<file path="config.mk">
export PLATFORM = asap7
export DESIGN_NAME = dreg_wr_arbiter
export DESIGN_NICKNAME = d
export VERILOG_FILES = /design/src/rtl/dreg_wr_arbiter.sv
export SDC_FILE = /design/constraint.sdc
export NUM_CORES = 1
export LEC_CHECK = 0
export BUFFER_PORTS_ARGS = -buffer_cell BUFx2_ASAP7_75t_R
export CAP_MARGIN = 25
export CORE_MARGIN = 2.5
export CORE_UTILIZATION = 40
export CORNER = BC
export DETAILED_ROUTE_END_ITERATION = 16
export GPL_ROUTABILITY_DRIVEN = 0
export HOLD_SLACK_MARGIN = 15.0
export PLACE_DENSITY = 0.8
export SLEW_MARGIN = 20
export SYNTH_ARGS = -nofsm -noshare
export SYNTH_HDL_FRONTEND = slang
export SYNTH_SLANG_ARGS = --single-unit
</file>
<file path="constraint.sdc">
# times in ps, capacitances in fF
create_clock -name clk50m -period 289 [get_ports clk50m]
set_input_delay 14.45 -clock clk50m [delete_from_list [all_inputs] [get_ports clk50m]]
set_output_delay 14.45 -clock clk50m [all_outputs]
set_load 2 [all_outputs]
</file>
<file path="src/rtl/dreg_wr_arbiter.sv">
// Round-robin write arbiter sharing one dreg between N requesters.
// Each write takes three cycles: IDLE (pick winner, latch data), LOAD (drive dreg), ACK (grant pulse).
module dreg_wr_arbiter #(
  parameter int W  = 16,
  parameter int N  = 4,
  parameter int CW = 8,
  localparam int IW = (N > 1) ? $clog2(N) : 1
) (
  input  logic           clk50m,
  input  logic           rst,
  input  logic [N-1:0]   req,
  input  logic [N*W-1:0] wdata,
  output logic [N-1:0]   gnt,
  output logic           busy,
  output logic           dreg_en,
  output logic           dreg_load,
  output logic [W-1:0]   dreg_d,
  output logic [IW-1:0]  owner,
  output logic [CW-1:0]  wr_cnt
);

  typedef enum logic [1:0] {IDLE, LOAD, ACK} state_t;

  state_t             state_q, state_d;
  logic [IW-1:0]      ptr_q, ptr_d;
  logic [IW-1:0]      idx_q, idx_d;
  logic [W-1:0]       data_q, data_d;
  logic [IW-1:0]      owner_q, owner_d;
  logic [CW-1:0]      cnt_q, cnt_d;
  logic [N-1:0][W-1:0] wdata_a;
  logic [IW-1:0]      win;

  assign wdata_a = wdata;

  // First requester at or after ptr, wrapping around.
  always_comb begin
    logic found;
    found = 1'b0;
    win   = '0;
    for (int k = 0; k < N; k++) begin
      int j;
      j = int'(ptr_q) + k;
      if (j >= N) j = j - N;
      if (!found && req[j]) begin
        found = 1'b1;
        win   = IW'(j);
      end
    end
  end

  always_comb begin
    state_d = state_q;
    ptr_d   = ptr_q;
    idx_d   = idx_q;
    data_d  = data_q;
    owner_d = owner_q;
    cnt_d   = cnt_q;
    case (state_q)
      IDLE: if (|req) begin
        idx_d   = win;
        data_d  = wdata_a[win];
        state_d = LOAD;
      end
      LOAD: state_d = ACK;
      ACK: begin
        ptr_d   = (idx_q == IW'(N-1)) ? '0 : idx_q + IW'(1);
        owner_d = idx_q;
        if (cnt_q != '1) cnt_d = cnt_q + CW'(1);
        state_d = IDLE;
      end
      default: state_d = IDLE;
    endcase
  end

  always_ff @(posedge clk50m) begin
    if (rst) begin
      state_q <= IDLE;
      ptr_q   <= '0;
      idx_q   <= '0;
      data_q  <= '0;
      owner_q <= '0;
      cnt_q   <= '0;
    end else begin
      state_q <= state_d;
      ptr_q   <= ptr_d;
      idx_q   <= idx_d;
      data_q  <= data_d;
      owner_q <= owner_d;
      cnt_q   <= cnt_d;
    end
  end

  // Strobes decode from the registered state only, so no req-to-gnt path exists.
  assign busy      = (state_q != IDLE);
  assign dreg_en   = (state_q == LOAD);
  assign dreg_load = (state_q == LOAD);
  assign gnt       = (state_q == ACK) ? ({{(N-1){1'b0}}, 1'b1} << idx_q) : '0;
  assign dreg_d    = data_q;
  assign owner     = owner_q;
  assign wr_cnt    = cnt_q;

endmodule

</file>
==> results of run 1 <==
==> power by group through the flow <==
stage | logic, uW | clock network, uW | registers (uW)
3_3_place_gp | 174 | 0 | 210
3_5_place_dp | 175 | 0 | 211
5_1_grt | 205 | 119 | 205
6_report | 195 | 113 | 204
2_1_floorplan | 137 | 0 | 207
4_1_cts | 194 | 113 | 204
==> sequential cells by signal (all words and copies together) (netlist names) <==
signal   cells
dreg_d      16
idx_q        2
owner        2
ptr_q        2
state_q      2
wr_cnt       8
==> through the flow <==
stage          total power, uW  setup slack, ps  utilization  instances  hold slack (ps)
3_3_place_gp               385             73.2        0.523        402             44.9
2_1_floorplan              344             99.8            -        251             32.7
5_1_grt                    529             51.5        0.577        452             15.4
6_report                   512             56.1        0.577        452             16.7
3_5_place_dp               386             69.1        0.523        402             45.0
4_1_cts                    512             61.1        0.575        450             15.4
==> cell families after synthesis <==
| family | count (synthesis) |
|---|---|
| buffers and inverters | 52 |
| flip-flops | 32 |
| XOR/XNOR | 5 |
| AND/OR/NAND/NOR | 94 |
| AO/OA/AOI/OAI | 68 |
==> critical path: cells and delay by family (launching register included) <==
family	cells	cell delay [ps]
AO/OA/AOI/OAI	3	110
buffers and inverters	2	29
flip-flops	1	50
AND/OR/NAND/NOR	1	42
==> layout make-up <==
class | count | area [um2]
inverter | 37 | 1.63
fill | 392 | 30.2
tap | 62 | 1.81
sequential | 32 | 9.33
timing repair buffer | 146 | 10.7
clock buffer | 7 | 0.671
clock inverter | 1 | 0.0729
multi-input combinational | 167 | 17.0
==> worst max path at each step <==
stage                     startpoint    endpoint  slack (ps)  cells past startpoint
after detailed placement    ptr_q[1]   dreg_d[0]          69                      5
after global routing        ptr_q[1]   dreg_d[0]          51                      6
after CTS                   ptr_q[1]   dreg_d[0]          61                      6
after global placement      ptr_q[1]  dreg_d[12]          73                      5
after floorplan             ptr_q[1]   dreg_d[2]         100                      7
final                       ptr_q[1]   dreg_d[0]          56                      6
==> cell usage after synthesis <==
library cell / count / area (um2)
AOI21x1_ASAP7_75t_R: 1 / 0.117
INVx2_ASAP7_75t_R: 1 / 0.0583
OR4x1_ASAP7_75t_R: 18 / 1.84
AOI221x1_ASAP7_75t_R: 1 / 0.204
INVx1_ASAP7_75t_R: 36 / 1.57
XOR2x2_ASAP7_75t_R: 1 / 0.160
AND3x1_ASAP7_75t_R: 14 / 1.22
AO21x1_ASAP7_75t_R: 30 / 2.62
BUFx6f_ASAP7_75t_R: 4 / 0.583
OA21x2_ASAP7_75t_R: 17 / 1.74
AND2x4_ASAP7_75t_R: 3 / 0.437
NOR2x1_ASAP7_75t_R: 15 / 1.31
BUFx2_ASAP7_75t_R: 7 / 0.510
AO222x2_ASAP7_75t_R: 9 / 1.57
NAND3x1_ASAP7_75t_R: 1 / 0.160
AND2x2_ASAP7_75t_R: 30 / 2.62
OR2x2_ASAP7_75t_R: 2 / 0.175
AO221x2_ASAP7_75t_R: 1 / 0.160
BUFx3_ASAP7_75t_R: 4 / 0.350
OAI21x1_ASAP7_75t_R: 2 / 0.233
OR3x1_ASAP7_75t_R: 5 / 0.437
OA211x2_ASAP7_75t_R: 6 / 0.700
NAND2x1_ASAP7_75t_R: 6 / 0.525
DFFHQNx1_ASAP7_75t_R: 32 / 9.33
XNOR2x2_ASAP7_75t_R: 4 / 0.642
AO21x2_ASAP7_75t_R: 1 / 0.102
==> repair_timing <==
action,CTS,global route
hold buffers,40,2
resized for setup,0,0
endpoints found under the hold margin,21,2
==> per-layer routing <==
metal | track usage | up-vias | share of wire
M7 | 0 | - | 0
M6 | 0 | 0 | 0
M5 | 0.0262 | 0 | 0.082
M4 | 0.0531 | 53 | 0.18
M3 | 0.0989 | 197 | 0.41
M2 | 0.103 | 1360 | 0.32
M1 | - | 1137 | -
==> impl_metrics.tcl, run 1 <==
set metrics [dict create \
    number_of_violations_of_the_max_capacitance_limit 0 \
    internal_power_uw 354 \
    layout-drive-gt1-share 0.587 \
    core_region_area_um2 71.4 \
    grt_first_pass_wirelength_um 1320 \
    switching_power_share_of_the_total 0.309 \
    grt_start_max_net_pins 34 \
    flow.area_growth_from_synthesis_pct 40.1 \
    power_density_nw_per_um2 12400 \
    endpoint_required_time_on_the_critical_path_ps 328 \
    synth_comb_area_leader "simple AND/OR/NAND/NOR gates" \
    wl_per_cell_um 1.95 \
    routed-wl-m3_um 364 \
    timing.reg2reg.worst_path_depth 6 \
    dieHeight_um 13.6 \
    power.static_leakage_uw 0.0254 \
    htree_levels 2 \
    m2Wirelength_um 286 \
    detail_route.wirelength_um 881 \
    final_setup_violation_count 0 \
    netlist_instances 251 \
    num-nets-final 459 \
    status "complete, no violations" \
    drt_pass1_iterations 4 \
    synthAdderAreaFrac 0 \
    tightest_slew_ps 133 \
    synth_xor_area_frac 0.0273 \
    i_o_buffers 102 \
    antenna_violating_nets_post_route 0 \
    min_period_over_period 0.806 \
    ys.warnings.count 1 \
    slowest_delay_ps 62 \
    min_delay_path_depth 4 \
    cp-end-kind "flip-flop" \
    cts.reportedPaths.clkPinSlew_ps 23 \
    grt_pass1_vias 2707 \
    mostFrequentLayoutCells "BUFx2_ASAP7_75t_R (150), INVx1_ASAP7_75t_R (36), DFFHQNx1_ASAP7_75t_R (32), AND2x2_ASAP7_75t_R (30), AO21x1_ASAP7_75t_R (30)" \
    syn_area_um2 29.4 \
    setup_tns_final_ps 0 \
    critical_path.max_fanout 16 \
    core.rowCount 31 \
    initial_core_util 0.412 \
    complex_gate_fraction_of_the_synthesized_area 0.253 \
    seq_power_share 0.399 \
    postCtsSetupRepairBufs 0 \
    cts_root_buffer "BUFx2_ASAP7_75t_R" \
    achievable-frequency_ghz 4.29 \
    m4_wirelength_um 158 \
    synth_simple_gate_area_frac 0.297 \
    maxSlewHeadroom 0.586 \
    clock-skew-final_ps 2.78 \
    die-width_um 13.6 \
    grt_overflow_total 0 \
    hold_path_startpoint "wdata[7]" \
    layout.cells.most_common "BUFx2_ASAP7_75t_R" \
    cts_tree "done" \
    critical-path-slowest-cell "AOI221x1_ASAP7_75t_R" \
    synth-seq-area-share 0.317 \
    report.final.slew_viol_count 0 \
    part_of_the_total_power_dissipated_in_combinational_logic 0.381 \
    postSynthRegisterBits 32 \
    regToRegStartpoint "ptr_q[1]" \
    grt_resource_usage_total 0.0564 \
    ir_worst_vdd_v 0.00292 \
    syn_avg_cell_area_um2 0.117 \
    fp.dieArea_um2 184 \
    worstPathCellList "INVx1, AO21x2, AOI221x1, AND2x4, AO222x2, BUFx2" \
    crit_path_arrival_time_ps 272 \
    routed-via-count 2747 \
    number_of_diodes 0 \
    cts.path.max_buffers 2 \
    detailed_place_hpwl_um 688 \
    critical_path.startpoint_type "flip-flop" \
    timing_hold_violations_final 0 \
    clkLatencyLatePin_ps 37 \
    path_type_of_the_worst_setup_path "reg -> reg" \
    min_to "dreg_d[7]" \
    cts.sink_count 32 \
    placedInstanceArea_um2 37.4 \
    total_switching_power_uw 158 \
    clock_buffers_created_by_tritoncts 5 \
    io_pins 103 \
    ys_types 26 \
    rr_endpoint "dreg_d[0]" \
    power.share.clock 0.220 \
    finalCriticalPeriod_ps 233 \
    viasPerCell 6.08 \
    rsz0062_at_grt "false" \
    finish.instance_area_um2 41.2 \
    synth_nets 321 \
    hold_path_class "in -> reg" \
    drc_viols 0 \
    drt_iter0_drc 67 \
    r2r_slack_ps 56 \
]
No activity file was read; power rests on OpenSTA's default activity.
==> run 2, diff against run 1 <==
==> constraint.sdc (replaced) <==
# times in ps, capacitances in fF
create_clock -name clk50m -period 225 [get_ports clk50m]
set_input_delay 11.25 -clock clk50m [delete_from_list [all_inputs] [get_ports clk50m]]
set_output_delay 11.25 -clock clk50m [all_outputs]
set_load 2 [all_outputs]
==> run 2 against run 1 <==
  * Design area up 5.1%
  * Register-to-register slack worse by 40 ps
  * Worst setup slack worse by 40 ps
  * Die area unchanged
  * Critical path type unchanged
  * Critical endpoint is now dreg_d[6]
  * Largest cell class unchanged
==> impl_metrics.tcl, run 2 (same netlist as run 1, synthesis figures left out) <==
set metrics [dict create \
    timing.reg2reg.worst_path_depth 8 \
    detailed_place_hpwl_um 705 \
    number_of_diodes 0 \
    hold_path_class "in -> reg" \
    wl_per_cell_um 1.99 \
    hold_path_startpoint "wdata[28]" \
    grt_resource_usage_total 0.0606 \
    io_pins 103 \
    i_o_buffers 102 \
    antenna_violating_nets_post_route 0 \
    cts_root_buffer "BUFx2_ASAP7_75t_R" \
    mostFrequentLayoutCells "BUFx2_ASAP7_75t_R (171), INVx1_ASAP7_75t_R (36), DFFHQNx1_ASAP7_75t_R (32), AND2x2_ASAP7_75t_R (30), AO21x1_ASAP7_75t_R (30)" \
    maxSlewHeadroom 0.710 \
    status "complete, no violations" \
    routed-via-count 2941 \
    core_region_area_um2 71.4 \
    achievable-frequency_ghz 4.79 \
    viasPerCell 6.17 \
    routed-wl-m3_um 392 \
    endpoint_required_time_on_the_critical_path_ps 255 \
    internal_power_uw 502 \
    num-nets-final 484 \
    layout-drive-gt1-share 0.612 \
    detail_route.wirelength_um 947 \
    die-width_um 13.6 \
    m2Wirelength_um 292 \
    number_of_violations_of_the_max_capacitance_limit 0 \
    m4_wirelength_um 172 \
    initial_core_util 0.412 \
    min_delay_path_depth 4 \
    cts.path.max_buffers 2 \
    switching_power_share_of_the_total 0.294 \
    min_period_over_period 0.927 \
    drt_iter0_drc 59 \
    drt_pass1_iterations 4 \
    total_switching_power_uw 209 \
    timing.critical_path.max_delay_family "compound AO/OA/AOI/OAI gates" \
    ir_worst_vdd_v 0.00360 \
    power_density_nw_per_um2 16400 \
    tightest_slew_ps 93.0 \
    min_to "dreg_d[12]" \
    cts_tree "done" \
    layout.cells.most_common "BUFx2_ASAP7_75t_R" \
    dieHeight_um 13.6 \
    part_of_the_total_power_dissipated_in_combinational_logic 0.383 \
    htree_levels 2 \
    flow.area_growth_from_synthesis_pct 47.2 \
    grt_first_pass_wirelength_um 1420 \
    fp.dieArea_um2 184 \
    r2r_slack_ps 16 \
    rr_endpoint "dreg_d[6]" \
    clock_buffers_created_by_tritoncts 5 \
    critical_path.max_fanout 17 \
    power.static_leakage_uw 0.0268 \
    slowest_delay_ps 49 \
    final_setup_violation_count 0 \
    finalCriticalPeriod_ps 209 \
    seq_power_share 0.368 \
    grt_pass1_vias 2846 \
    total_power_uw 710 \
    number_of_cells_upsized_or_downsized_after_cts 0 \
    path_type_of_the_worst_setup_path "reg -> reg" \
    cp.buffers_inverters 2 \
    grt_start_max_net_pins 34 \
    timing_hold_violations_final 0 \
    grt_overflow_total 0 \
    fillers 387 \
    cts.reportedPaths.clkPinSlew_ps 23 \
    clkLatencyLatePin_ps 37 \
    setup_tns_final_ps 0 \
    report.final.slew_viol_count 0 \
    core.rowCount 31 \
    cts.sink_count 32 \
    cp-end-kind "flip-flop" \
    rsz0062_at_grt "false" \
    largest_register_ffs 16 \
    clock-skew-final_ps 2.14 \
    critical_path.startpoint_type "flip-flop" \
    power.share.clock 0.249 \
    drc_viols 0 \
    critical-path-slowest-cell "DFFHQNx1_ASAP7_75t_R" \
    crit_path_arrival_time_ps 239 \
    regToRegStartpoint "ptr_q[0]" \
    worstPathCellList "AO21x1, NAND2x1, OA21x2, AND2x2, AO21x1, BUFx2, AO222x2, BUFx2" \
]
-- run 2: worst max-delay path by stage --
stage,endpoint,cells past startpoint,startpoint
floorplan,dreg_d[2],7,ptr_q[1]
global placement,idx_q[1],6,ptr_q[0]
detailed placement,idx_q[1],6,ptr_q[0]
CTS,dreg_d[3],7,ptr_q[1]
global route,dreg_d[6],8,ptr_q[0]
finish,dreg_d[6],8,ptr_q[0]
-- run 2: per-layer routing --
layer | GRT usage | share of wire | vias up
M7 | 0 | 0 | -
M6 | 0 | 0 | 0
M5 | 0.0320 | 0.094 | 4
M4 | 0.0518 | 0.18 | 79
M3 | 0.110 | 0.41 | 219
M2 | 0.107 | 0.31 | 1450
M1 | - | - | 1189
-- run 2: worst register-to-register path: stages, from the launching register on --
cell and delay [ps]:
DFFHQNx1_ASAP7_75t_R 49, AO21x1_ASAP7_75t_R 23, NAND2x1_ASAP7_75t_R 15, OA21x2_ASAP7_75t_R 36
AND2x2_ASAP7_75t_R 25, AO21x1_ASAP7_75t_R 11, BUFx2_ASAP7_75t_R 13, AO222x2_ASAP7_75t_R 18
BUFx2_ASAP7_75t_R 13
-- run 2: area by class of cell --
| cell class | instances | area [um2] | share of cell area |
|---|---|---|---|
| timing repair buffer | 170 | 12.5 | 0.288 |
| multi-input combinational | 168 | 17.1 | 0.395 |
| clock buffer | 8 | 0.948 | 0.0219 |
| tap | 62 | 1.81 | 0.0418 |
| sequential | 32 | 9.33 | 0.216 |
| inverter | 37 | 1.63 | 0.0377 |
-- run 2: repair_timing --
item	4_1_cts	5_1_grt
endpoints found under the hold margin	21	1
hold buffers	63	1
setup buffers	0	0
setup endpoints to repair	0	11
-- run 2: power groups by stage --
| stage | clock, uW | combinational (uW) | sequential, uW |
|---|---|---|---|
| finish | 177 | 272 | 261 |
| global route | 184 | 286 | 263 |
| CTS | 179 | 270 | 261 |
| detailed placement | 0 | 228 | 269 |
| global placement | 0 | 226 | 270 |
| floorplan | 0 | 176 | 266 |
-- run 2: metrics by stage --
stage / util / setup WS, ps / area [um2] / hold slack, ps / cells
global route: 0.606 / 10.0 / 43.3 / 16.1 / 477
detailed placement: 0.526 / 16.0 / 37.5 / 42.0 / 404
global placement: 0.526 / 19.1 / 37.5 / 42.0 / 404
floorplan: - / 35.8 / 29.4 / 29.5 / 251
finish: 0.606 / 16.4 / 43.3 / 17.2 / 477
CTS: 0.603 / 2.78 / 43.1 / 15.5 / 475
==> run 3, diff against run 2 <==
--- a/config.mk
+++ b/config.mk
@@ -5,6 +5,7 @@
 export SDC_FILE = /design/constraint.sdc
 export NUM_CORES = 1
 export LEC_CHECK = 0
+export ABC_AREA = 1
 export BUFFER_PORTS_ARGS = -buffer_cell BUFx2_ASAP7_75t_R
 export CAP_MARGIN = 25
 export CORE_MARGIN = 2.5
@@ -13,7 +14,7 @@
 export DETAILED_ROUTE_END_ITERATION = 16
 export GPL_ROUTABILITY_DRIVEN = 0
 export HOLD_SLACK_MARGIN = 15.0
-export PLACE_DENSITY = 0.8
+export PLACE_DENSITY = 0.76
 export SLEW_MARGIN = 20
 export SYNTH_ARGS = -nofsm -noshare
 export SYNTH_HDL_FRONTEND = slang
==> run 3 against run 2 <==
  * Worst hold slack worse by 0.45 ps
  * The run now ends with negative setup slack unresolved
  * Total power up 24%
  * Flip-flop and latch count unchanged
  * Critical path type unchanged
  * Die area up 20%
  * Critical path depth up 5
  * Via count up 35%
  * Critical endpoint unchanged
==> impl_metrics.tcl, run 3 <==
set metrics [dict create \
    status "complete, but fails checks" \
    failed_checks "negative setup slack" \
    flow.area_growth_from_synthesis_pct 51.7 \
    viasPerCell 6.19 \
    achievable-frequency_ghz 4.06 \
    synth_common_cells "NAND2x1_ASAP7_75t_R (75), INVx1_ASAP7_75t_R (44), AOI21x1_ASAP7_75t_R (32), DFFHQNx1_ASAP7_75t_R (32), NOR2x1_ASAP7_75t_R (32)" \
    crit_path_start "ptr_q[0]" \
    synth-seq-area-share 0.240 \
    htree_levels 2 \
    report.final.slew_viol_count 0 \
    ys.warnings.count 1 \
    ys_dominant_reg_cell "DFFHQNx1_ASAP7_75t_R" \
    power_density_nw_per_um2 15000 \
    layout.cells.most_common "BUFx2_ASAP7_75t_R" \
    num-nets-final 642 \
    critical_path.max_fanout 16 \
    clkLatencyLatePin_ps 37 \
    tightest_slew_ps 47.9 \
    grt_first_pass_wirelength_um 1890 \
    m4_wirelength_um 162 \
    ys_types 28 \
    number_of_violations_of_the_max_capacitance_limit 0 \
    path_type_of_the_worst_setup_path "reg -> reg" \
    routed-via-count 3977 \
    netlist.area_leader.share 0.240 \
    cts_tree "done" \
    hold_path_startpoint "wdata[53]" \
    initial_core_util 0.421 \
    regToRegStartpoint "ptr_q[0]" \
    mostFrequentLayoutCells "BUFx2_ASAP7_75t_R (207), NAND2x1_ASAP7_75t_R (67), INVx1_ASAP7_75t_R (44), AOI21x1_ASAP7_75t_R (32), DFFHQNx1_ASAP7_75t_R (31)" \
    antenna_violating_nets_post_route 0 \
    detail_route.wirelength_um 1290 \
    clock-skew-final_ps 3.07 \
    endpoint_required_time_on_the_critical_path_ps 254 \
    syn_area_um2 38.9 \
    grt_pass1_vias 3754 \
    timing_hold_violations_final 0 \
    total_power_uw 882 \
    syn_avg_cell_area_um2 0.112 \
    detailed_place_hpwl_um 883 \
    core_region_area_um2 92.4 \
    m2Wirelength_um 397 \
    clock_buffers_created_by_tritoncts 5 \
    synth_nets 418 \
    asyncSetResetFlopFracSynth 0 \
    layout-drive-gt1-share 0.492 \
    rsz0062_at_grt "true" \
    min_period_over_period 1.10 \
    crit_path_arrival_time_ps 275 \
    i_o_buffers 102 \
    io_pins 103 \
    holdWs_ps 16.7 \
    finalCriticalPeriod_ps 246 \
    netlist_instances 348 \
    fp.dieArea_um2 221 \
    drt_iter0_drc 106 \
    setup_slack_ps -21.4 \
    ir_worst_vdd_v 0.00388 \
    grt_resource_usage_total 0.0660 \
    core.rowCount 35 \
    dieHeight_um 14.9 \
    hold_path_class "in -> reg" \
    grt_overflow_total 0 \
    maxSlewHeadroom 0.850 \
    number_of_diodes 0 \
    largest_register_ffs 16 \
    cts.path.max_buffers 2 \
    grt_start_max_net_pins 19 \
    cp-end-kind "flip-flop" \
    die-width_um 14.9 \
    cts_root_buffer "BUFx2_ASAP7_75t_R" \
    final_setup_violation_count 16 \
    postSynthRegisterBits 32 \
    wl_per_cell_um 2.01 \
    synthMostInstantiatedCell "NAND2x1_ASAP7_75t_R" \
    routed-wl-m3_um 618 \
    post-synth-top-area-cell "DFFHQNx1_ASAP7_75t_R" \
    critical_path.startpoint_type "flip-flop" \
    cts.sink_count 32 \
    fillers 422 \
    cts.reportedPaths.clkPinSlew_ps 23 \
    yosys-top-cells-area "DFFHQNx1_ASAP7_75t_R (24%), NAND2x1_ASAP7_75t_R (17%), AOI21x1_ASAP7_75t_R (9.6%), OAI21x1_ASAP7_75t_R (8.7%), NOR2x1_ASAP7_75t_R (7.2%)" \
    drc_viols 0 \
    power.static_leakage_uw 0.0377 \
    drt_pass1_iterations 4 \
]
==> run 3: cell count changes after synthesis, sizes merged, moves of 16 or more <==
| cell | delta |
|---|---|
| AND2 | -21 |
| OAI21 | +27 |
| NOR2 | +19 |
| NAND2 | +71 |
| AOI21 | +31 |
| OR4 | -16 |
==> run 3: final cells by class <==
type | instances | area [um2] | area share
inverters | 47 | 2.19 | 0.0371
flip-flops and latches | 32 | 9.35 | 0.159
multi-input cells | 254 | 26.7 | 0.453
repair buffers | 232 | 18.1 | 0.306
well taps | 70 | 2.04 | 0.0346
clock buffers | 8 | 0.627 | 0.0106
==> run 3: critical path, cell delays in order, from the launching register on <==
cell                  delay, ps
DFFHQNx2_ASAP7_75t_R         57
INVx4_ASAP7_75t_R            16
BUFx3_ASAP7_75t_R            16
NAND2x1_ASAP7_75t_R           7
NAND2x1_ASAP7_75t_R          13
NAND2x1_ASAP7_75t_R           9
NAND2x1_ASAP7_75t_R          14
NAND2x1_ASAP7_75t_R          10
AOI21x1_ASAP7_75t_R          17
BUFx4f_ASAP7_75t_R           28
OAI21x1_ASAP7_75t_R          12
AOI21x1_ASAP7_75t_R          10
NOR2x1_ASAP7_75t_R           11
AOI21x1_ASAP7_75t_R          10
==> run 3: where the power goes <==
group | total [uW] | internal (uW) | switching (uW)
Sequential | 271 | 256 | 14.6
Combinational | 486 | 214 | 271
Clock | 126 | 51.8 | 73.8
==> run 3: metal layers <==
metal,vias to the layer above,GRT usage,share of wire
M5,0,0.0375,0.087
M4,79,0.0367,0.13
M7,-,0,0
M1,1567,-,-
M2,2054,0.117,0.31
M3,277,0.132,0.48
M6,0,0,0
==> run 3: repair_timing <==
action                     4_1_cts  5_1_grt
resized for setup                3       14
gates cloned                     2        0
hold buffers                    98        0
pin swaps                        4        7
setup endpoints to repair       16       18
hold endpoints to repair        21        0
setup buffers                    0        6
==> run 3: kinds of logic (layout without fill, tap and decap cells) <==
logic type | Yosys count | count (layout) | share of synthesized area
and+or+nand+nor | 161 | 161 | 0.406
AOI/OAI and AO/OA | 92 | 92 | 0.259
DFF | 32 | 32 | 0.240
xor gates and xnor gates | 1 | 1 | 0.00413
buffers and inverters | 62 | 287 | 0.0912
==> run 3: final timing paths <==
kind / end / slack, ps / cells past startpoint
max: dreg_d[6] / -21 / 13
min: dreg_d[5] / 17 / 5
max reg2reg: dreg_d[6] / -21 / 13
min reg2reg: wr_cnt[5] / 36 / 1
==> run 3: metrics by stage <==
stage,instance area [um2],worst slack [ps],TNS (ps),instances,util
6_report,59.0,-21.4,-305,643,0.638
5_1_grt,59.0,-28.0,-432,643,0.638
4_1_cts,57.8,-13.0,-188,637,0.625
3_5_place_dp,49.7,-17.1,-237,529,0.538
3_3_place_gp,49.7,-14.4,-204,529,0.538
2_1_floorplan,39.1,-35.1,-490,348,-
